**config.mk**
```make
export PLATFORM = asap7
export DESIGN_NAME = hand_controller
export DESIGN_NICKNAME = d
export VERILOG_FILES = /design/src/rtl/hand_controller.sv
export SDC_FILE = /design/constraint.sdc
export NUM_CORES = 1
export LEC_CHECK = 0
export BUFFER_PORTS_ARGS = -buffer_cell BUFx3_ASAP7_75t_R
export CORE_ASPECT_RATIO = 2
export CORE_UTILIZATION = 60
export CORNER = BC
export CTS_CLUSTER_DIAMETER = 40
export DETAILED_ROUTE_END_ITERATION = 12
export GPL_ROUTABILITY_DRIVEN = 0
export GPL_TIMING_DRIVEN = 0
export PLACE_DENSITY = 0.81
export SYNTH_ARGS = -nofsm -noshare
export SYNTH_HDL_FRONTEND = slang
export SYNTH_SLANG_ARGS = --single-unit
```
**constraint.sdc**
```tcl
# times in ps, capacitances in fF
create_clock -name clk -period 1140 [get_ports clk]
set_clock_uncertainty 15 [all_clocks]
set_input_delay 228 -clock clk [delete_from_list [all_inputs] [get_ports clk]]
set_output_delay 228 -clock clk [all_outputs]
set_load 1 [all_outputs]
```
**src/rtl/hand_controller.sv**
```systemverilog
// Paddle-hand controller: frame-tick timebase, key synchronise/debounce,
// IDLE/MOVE/SWING state machine driving a clipped hand position and speed.
module hand_controller #(
  parameter int unsigned TICK_DIV    = 219089,
  parameter int unsigned DEB_TICKS   = 2,
  parameter logic [8:0]  MIN_Y       = 9'd0,
  parameter logic [8:0]  MAX_Y       = 9'd309,
  parameter logic [8:0]  HOME        = 9'd150,
  parameter int unsigned STEP_MAX    = 15,
  parameter logic [7:0]  SWING_V     = 8'd200,
  parameter int unsigned SWING_TICKS = 4
) (
  input  logic       clk,
  input  logic       rst,
  input  logic       key_up,
  input  logic       key_down,
  input  logic       key_swing,
  input  logic [8:0] pic_y,
  output logic [8:0] handline,
  output logic [7:0] hand_velocity,
  output logic       frame_tick,
  output logic       contact
);

  localparam int unsigned CW = $clog2(TICK_DIV + 1);
  localparam int unsigned DW = $clog2(DEB_TICKS + 1);
  localparam int unsigned SW = $clog2(STEP_MAX + 1);
  localparam int unsigned KW = $clog2(SWING_TICKS + 1);

  typedef enum logic [1:0] {IDLE, MOVE_UP, MOVE_DOWN, SWING} state_e;

  logic [CW-1:0] cnt_q;
  logic [2:0]    keys, sync1_q, sync2_q, deb_q, deb_d;
  logic [DW-1:0] dcnt_q [3];
  logic [DW-1:0] dcnt_d [3];

  state_e        state_q, mv_state;
  logic [SW-1:0] step_q, mv_step;
  logic [KW-1:0] swcnt_q;
  logic [8:0]    handline_q, mv_hl, hl_d, delta;
  logic [7:0]    vel_q, mv_vel;
  logic          contact_q, swing_edge, take_move;
  logic [9:0]    step10, sum10;
  logic [11:0]   vprod;

  assign frame_tick    = (cnt_q == CW'(TICK_DIV - 1));
  assign handline      = handline_q;
  assign hand_velocity = vel_q;
  assign contact       = contact_q;
  assign keys          = {key_swing, key_down, key_up};

  always_ff @(posedge clk) begin
    if (rst)             cnt_q <= '0;
    else if (frame_tick) cnt_q <= '0;
    else                 cnt_q <= cnt_q + 1'b1;
  end

  // Stability counter only advances on ticks where the synced level disagrees.
  always_comb begin
    deb_d = deb_q;
    for (int unsigned k = 0; k < 3; k++) begin
      dcnt_d[k] = dcnt_q[k];
      if (frame_tick) begin
        if (sync2_q[k] != deb_q[k]) begin
          if (dcnt_q[k] == DW'(DEB_TICKS - 1)) begin
            deb_d[k]  = sync2_q[k];
            dcnt_d[k] = '0;
          end else begin
            dcnt_d[k] = dcnt_q[k] + 1'b1;
          end
        end else begin
          dcnt_d[k] = '0;
        end
      end
    end
  end

  always_ff @(posedge clk) begin
    if (rst) begin
      sync1_q <= '0;
      sync2_q <= '0;
      deb_q   <= '0;
      for (int unsigned k = 0; k < 3; k++) dcnt_q[k] <= '0;
    end else begin
      sync1_q <= keys;
      sync2_q <= sync1_q;
      deb_q   <= deb_d;
      for (int unsigned k = 0; k < 3; k++) dcnt_q[k] <= dcnt_d[k];
    end
  end

  // Candidate move outcome; only applied when no swing is active or starting.
  always_comb begin
    swing_edge = deb_d[2] & ~deb_q[2];
    case ({deb_d[0], deb_d[1]})
      2'b10:   mv_state = MOVE_UP;
      2'b01:   mv_state = MOVE_DOWN;
      default: mv_state = IDLE;
    endcase
    if (mv_state == IDLE)         mv_step = '0;
    else if (mv_state != state_q) mv_step = SW'(1);
    else if (step_q >= SW'(STEP_MAX)) mv_step = SW'(STEP_MAX);
    else                          mv_step = step_q + 1'b1;
    step10 = 10'(mv_step);
    sum10  = 10'(handline_q) + step10;
    mv_hl  = handline_q;
    if (mv_state == MOVE_UP) begin
      if (10'(handline_q) >= 10'(MIN_Y) + step10) mv_hl = 9'(10'(handline_q) - step10);
      else                                        mv_hl = MIN_Y;
    end else if (mv_state == MOVE_DOWN) begin
      if (sum10 > 10'(MAX_Y)) mv_hl = MAX_Y;
      else                    mv_hl = sum10[8:0];
    end
    delta     = (mv_hl >= handline_q) ? (mv_hl - handline_q) : (handline_q - mv_hl);
    vprod     = {delta, 3'b000};
    mv_vel    = (|vprod[11:8]) ? 8'hFF : vprod[7:0];
    take_move = (state_q != SWING) && !swing_edge;
    hl_d      = take_move ? mv_hl : handline_q;
  end

  always_ff @(posedge clk) begin
    if (rst) begin
      state_q    <= IDLE;
      step_q     <= '0;
      swcnt_q    <= '0;
      handline_q <= HOME;
      vel_q      <= '0;
      contact_q  <= 1'b0;
    end else begin
      contact_q <= 1'b0;
      if (frame_tick) begin
        contact_q <= (pic_y < hl_d);
        if (state_q != SWING && swing_edge) begin
          state_q <= SWING;
          swcnt_q <= KW'(SWING_TICKS);
          step_q  <= '0;
          vel_q   <= SWING_V;
        end else if (state_q == SWING) begin
          step_q <= '0;
          if (swcnt_q <= KW'(1)) begin
            state_q <= IDLE;
            swcnt_q <= '0;
            vel_q   <= '0;
          end else begin
            swcnt_q <= swcnt_q - 1'b1;
            vel_q   <= SWING_V;
          end
        end else begin
          state_q    <= mv_state;
          step_q     <= mv_step;
          handline_q <= mv_hl;
          vel_q      <= mv_vel;
        end
      end
    end
  end

endmodule

```
==> metrics.txt, run 1 <==
status finished, final reports clean; total detailed-routing wirelength 1.58 mm; RSZ-0062 raised after global routing no; Worst Setup SP cnt_q[1]; Finished Layout Cells 734; period utilisation layout 57.6%; number of global-route vias before repair 5201; first-pass GRT wire length 2.45 mm; reg-to-reg critical path endpoint hand_velocity[3]; worst hold slack 17.8 ps; CP Capture Type flip-flop; fillers 622; die area 164 µm²; M3 Wirelength 960 µm; Pleak 54.4 nW; Comb power frac 4.6%; Post-CTS Resized 0; Clock Power Share 41.5%; PD cells 1890 mW/mm²; Final nets 636; FF+latch count, synth 58; R2R cell count 25; Switching Share 23.6%; Die Ht 17.2 µm; GRT overflow 0; synth top area cells DFFHQNx1 25%, AND3x1 5.8%, AND2x2 5.2%; Via Count 5398; Post-Place Setup Slack 488 ps; Cell Area, Synth 69.0 µm²; dpl cell area 74.9 µm²; Clock Sinks 58; starting density of the core 61.9%; Horiz. Die Dim 9.58 µm; wire length per cell 2.16 µm; sequential fraction of design power 53.9%; total track usage 11.8%; Overall Power 145 µW; dominant cell type by area after synthesis DFFHQNx1; max-cap viol count 0; P&R area growth vs syn 10.9%; Tmin final 656 ps; Syn Area/Cell 0.120 µm²; TNS Setup 0 ps; worst relative slew slack 76.1%; CTS tree built; first-pass iteration count of the detailed router 4; ys flop type DFFHQNx1; antenna viol nets, final 0; fin area 76.5 µm²; sequential area share after synthesis 24.5%; Sequential cell area 16.9 µm²; flop2flop setup slack 484 ps; clk buf depth 2; crit path max fanout 10; Top Layer Used M5; setup bufs post-CTS 0; Syn Inst Count 577; pin count of the biggest net entering global routing 11; hold crit path type reg -> reg; synth warn 2; final worst slack 484 ps; PortBufs 31; DP HPWL 1.29 mm; wl on M2 436 µm; area of the core 111 µm²; CTS H-tree lvls 3; Async SR Flop Fraction 0%; WP data arrival 685 ps; Final Slew Violations 0; # rows 55; top cell type's share of synthesized area 24.5%; utilization after layout 68.7%; Internal 110 µW; count leader, synth INVx1; placed cells 718; Post-synth top cells 62 x INVx1, 58 x DFFHQNx1, 46 x AND3x1, 41 x AND2x2, 41 x AO21x1; DR WL M4 89 µm; Fin. Hold Viols 0; Via density 7.35; Max Fclk 1520 MHz; R2R Path Start cnt_q[1]; synth unique cells 43; Worst-Skew Late Latency 46 ps; Root Driver BUFx4; Req. time, crit path 1169 ps; Multi-input gate area 46.8 µm²; Boundary Pins 33; worst slew pin tran 76.5 ps; CTS Buf Count 9; # setup viols final 0; Hold Buf Count CTS 0; Synthesized Nets 594; critical path class reg -> reg; drt initial violations 86; sw power 34.1 µW; startpoint types flip-flop; Max VDD drop 0.000763 V; hold path startpoint sync1_q[0]; end point of the critical path hand_velocity[3]; # DRC 0; Ant. Diodes 0; share of cells above drive strength 1 35.7%; Clock transition at path regs 16 ps
[cell type report]
cell class | count | share of cell area (%)
Timing Repair Buffer | 31 | 3.54
Inverter | 63 | 3.66
Tap cell | 110 | 4.19
Multi-Input combinational cell | 426 | 61.1
Buffer | 30 | 3.28
Clock inverter | 4 | 0.381
Sequential cell | 58 | 22.1
Clock buffer | 12 | 1.75
[sequential cells by signal (all words and copies together) (netlist names)]
signal and count:
cnt_q 18, handline 9, dcnt_q 6, hand_velocity 6
step_q 4, deb_q 3, swcnt_q 3, sync1_q 3
sync2_q 3, state_q 2, contact 1
[logic make-up (layout without fill, tap and decap cells)]
family / count (synthesis) / in the layout / synth area share [%]
adders and majority gates: 10 / 10 / 2.22
xor gates and xnor gates: 22 / 22 / 5.16
AOI/OAI and AO/OA: 162 / 162 / 28.6
and+or+nand+nor: 232 / 232 / 31.9
buffers and inverters: 93 / 140 / 7.69
DFF: 58 / 58 / 24.5
[worst max-delay path, cell delays in order (launching register included)]
cell	delay (ps)
DFFHQNx1	51
AND2x2	19
AND5x2	32
NAND3x1	13
BUFx3	25
AO32x1	30
OR3x1	28
AO21x1	28
AO22x1	29
FAx1	27
AND3x1	29
AND2x2	24
AND3x1	22
OR3x1	14
OA21x2	18
AND5x1	34
OAI21x1	14
AND3x1	18
AO21x2	22
AOI211x1	21
OA31x2	27
XNOR2x2	23
AO31x2	24
NAND2x1	10
OR4x1	27
AO32x1	23
[worst min path at each step]
stage,slack [ps],endpoint,depth (start not counted)
after floorplan,18,sync2_q[0],1
after global placement,18,sync2_q[0],1
after detailed placement,18,sync2_q[0],1
after CTS,18,sync2_q[0],1
after global routing,19,sync2_q[2],1
final,18,sync2_q[0],1
[power by group through the flow]
| stage | logic [mW] | registers (mW) | clock network, mW |
|---|---|---|---|
| 2_1_floorplan | 0.00466 | 0.0806 | 0 |
| 3_3_place_gp | 0.00663 | 0.0807 | 0 |
| 3_5_place_dp | 0.00668 | 0.0807 | 0 |
| 4_1_cts | 0.00671 | 0.0780 | 0.0602 |
| 5_1_grt | 0.00692 | 0.0780 | 0.0622 |
| 6_report | 0.00666 | 0.0780 | 0.0600 |
[routing by layer]
| metal | track usage, % | vias up |
|---|---|---|
| M1 | - | 2110 |
| M5 | 5.43 | 0 |
| M6 | 0 | 0 |
| M7 | 0 | - |
| M3 | 29.8 | 272 |
| M2 | 18.5 | 2955 |
| M4 | 2.22 | 61 |
[placed cells by master (no fill, tap or decap), types with 8 or more instances in the layout]
master / count
AND2x2: 41
AND3x1: 46
AND4x1: 8
AO21x1: 41
AO221x1: 8
AO32x1: 10
AOI21x1: 13
BUFx2: 25
BUFx3: 33
BUFx4: 9
DFFHQNx1: 58
INVx1: 62
NAND2x1: 39
NOR2x1: 28
OA211x2: 18
OA21x2: 23
OAI21x1: 12
OR2x2: 16
OR3x1: 33
XNOR2x2: 12
XOR2x2: 8
No activity file was read; power rests on OpenSTA's default activity.
==> run 2: changes to the inputs <==
--- a/config.mk
+++ b/config.mk
@@ -7,13 +7,13 @@
 export LEC_CHECK = 0
 export BUFFER_PORTS_ARGS = -buffer_cell BUFx3_ASAP7_75t_R
 export CORE_ASPECT_RATIO = 2
-export CORE_UTILIZATION = 60
+export CORE_UTILIZATION = 56
 export CORNER = BC
 export CTS_CLUSTER_DIAMETER = 40
 export DETAILED_ROUTE_END_ITERATION = 12
 export GPL_ROUTABILITY_DRIVEN = 0
 export GPL_TIMING_DRIVEN = 0
-export PLACE_DENSITY = 0.81
+export PLACE_DENSITY = 0.79
 export SYNTH_ARGS = -nofsm -noshare
 export SYNTH_HDL_FRONTEND = slang
 export SYNTH_SLANG_ARGS = --single-unit
==> constraint.sdc (replaced) <==
# times in ps, capacitances in fF
create_clock -name clk -period 550 [get_ports clk]
set_clock_uncertainty 15 [all_clocks]
set_input_delay 110 -clock clk [delete_from_list [all_inputs] [get_ports clk]]
set_output_delay 110 -clock clk [all_outputs]
set_load 1 [all_outputs]
==> metrics.txt, run 2 (synthesis results as in run 1) <==
hold crit path type reg -> reg; RSZ-0062 raised after global routing yes; Post-Place Setup Slack -73.2 ps (-561 ps); period utilisation layout 106% (+49 points); R2R Path Start cnt_q[13]; commonest non-fill, non-tap cells in the layout 68 x BUFx3, 61 x INVx1, 57 x DFFHQNx1, 45 x AND3x1, 40 x AND2x2; CP Capture Type flip-flop; clk buf depth 2 (unchanged); Via density 7.20 (-2.1%); total detailed-routing wirelength 1.62 mm (+2.3%); flop2flop setup slack -34 ps (-518 ps); DR WL M4 87 µm (-2.2%); Top reg by flops cnt_q; commonest non-fill, non-tap cell in the layout BUFx3; # setup viols final 7 (+7); Horiz. Die Dim 9.85 µm (+2.8%); M3 Wirelength 972 µm (+1.3%); wire length per cell 2.09 µm (-3.1%); pin count of the biggest net entering global routing 11 (unchanged); Tmin final 584 ps (-72.5 ps); PortBufs 31 (unchanged); Finished Layout Cells 775 (+5.6%); Boundary Pins 33 (unchanged); die area 174 µm² (+6.0%); DP HPWL 1.27 mm (-1.7%); Ant. Diodes 0 (unchanged); PD cells 3750 mW/mm² (+99%); P&R area growth vs syn 16.7%; Hold Buf Count CTS 0 (unchanged); R2R cell count 26 (+4.0%); # rows 57 (+3.6%); CTS Buf Count 9 (unchanged); total track usage 11.2% (-0.65 points); starting density of the core 57.7% (-4.2 points); final worst slack -33.9 ps (-518 ps); # DRC 0 (unchanged); failing checks setup timing; Hold Path Depth 1 (unchanged); wl on M2 464 µm (+6.4%); antenna viol nets, final 0 (unchanged); max-cap viol count 0 (unchanged); Via Count 5581 (+3.4%); WP data arrival 612 ps (-73 ps); Die Ht 17.7 µm (+3.1%); CTS H-tree lvls 3 (unchanged); Final Slew Violations 0 (unchanged); Worst-Skew Late Latency 46 ps (about the same); TNS Setup -186 ps (-186 ps); worst slew pin tran 77.7 ps (+1.21 ps); sink of the worst hold path sync2_q[1]; Worst Setup SP cnt_q[13]; worst hold slack 17.8 ps (+0.0798 ps); number of global-route vias before repair 5378 (+3.4%); worst relative slew slack 75.7% (-0.38 points); Clock transition at path regs 16 ps (about the same); Overall Power 302 µW (+110%); Clock Sinks 58 (unchanged); Req. time, crit path 579 ps (-591 ps); first-pass GRT wire length 2.50 mm (+2.1%); first-pass iteration count of the detailed router 6 (+2); area of the core 120 µm² (+7.4%); Final nets 673 (+5.8%); GRT overflow 0 (unchanged); fillers 660 (+6.1%); startpoint types flip-flop; drt initial violations 88 (+2.3%); Fin. Hold Viols 0 (unchanged); Pleak 60.0 nW (+10%); Root Driver BUFx4; max reg flops 18 (unchanged); placed cells 722 (+0.56%); crit path max fanout 8 (-2); reg-to-reg critical path endpoint hand_velocity[6]; critical path class reg -> reg; Max VDD drop 0.00119 V (+56%); Max Fclk 1710 MHz (+12%); CTS tree built; hold path startpoint sync1_q[1]; share of cells above drive strength 1 41.0% (+5.3 points); status complete, but fails checks
run 2: critical path, cell delays in order (launching register included):
cell and delay (ps):
DFFHQNx1 45, AND4x1 23, AND5x1 29, AND5x2 28
AO32x1 25, BUFx6f 16, AO221x2 26, AOI22x1 9
AO22x2 25, FAx1 21, AND3x2 26, AND2x4 17
AND3x1 20, OR3x1 13, OA21x2 18, AND5x2 24
OAI21x1 12, AO21x2 23, OA211x2 25, OA31x2 17
AO221x1 22, BUFx6f 17, NOR2x2 7, AO21x1 13
XNOR2x2 26, OR3x1 19, AND3x1 13
run 2: final cells by class:
class	count	area [µm²]	area share, %
multi-input combinational	426	47.3	58.7
sequential	58	16.9	21.0
timing repair buffer	68	5.93	7.37
tap	114	3.32	4.13
inverter	63	2.81	3.50
buffer	30	2.57	3.19
clock buffer	12	1.34	1.67
clock inverter	4	0.292	0.362
run 2: worst max path at each step:
stage,slack (ps),cells after the start,endpoint
final,-34,26,hand_velocity[6]
after global routing,-46,26,hand_velocity[6]
after CTS,-30,26,hand_velocity[6]
after detailed placement,-73,25,hand_velocity[3]
after global placement,-72,25,hand_velocity[3]
after floorplan,-39,25,hand_velocity[3]
run 2: stage by stage:
stage	instance area (µm²)	util (%)
final	80.5	67.3
after floorplan	69.3	-
after global routing	80.5	67.3
after global placement	75.4	63.0
after CTS	79.1	66.1
after detailed placement	75.4	63.0
run 2: layer usage:
metal / up-vias / global-route usage (%) / share of wire (%)
M7: - / 0 / 0
M6: 0 / 0 / 0
M5: 0 / 4.57 / 5.7
M4: 74 / 1.99 / 5.4
M3: 278 / 28.9 / 60
M2: 3045 / 17.5 / 29
M1: 2184 / - / -
run 2: power breakdown:
part	internal [mW]	switching (mW)
Combinational	0.00822	0.00665
Sequential	0.160	0.00138
Clock	0.0615	0.0643
Total	0.230	0.0723
run 2: what timing repair did:
action | CTS | global route
cloned | 0 | 1
pin swaps | 13 | 27
setup endpoints to repair | 7 | 7
resized for setup | 4 | 3
setup buffers | 22 | 15
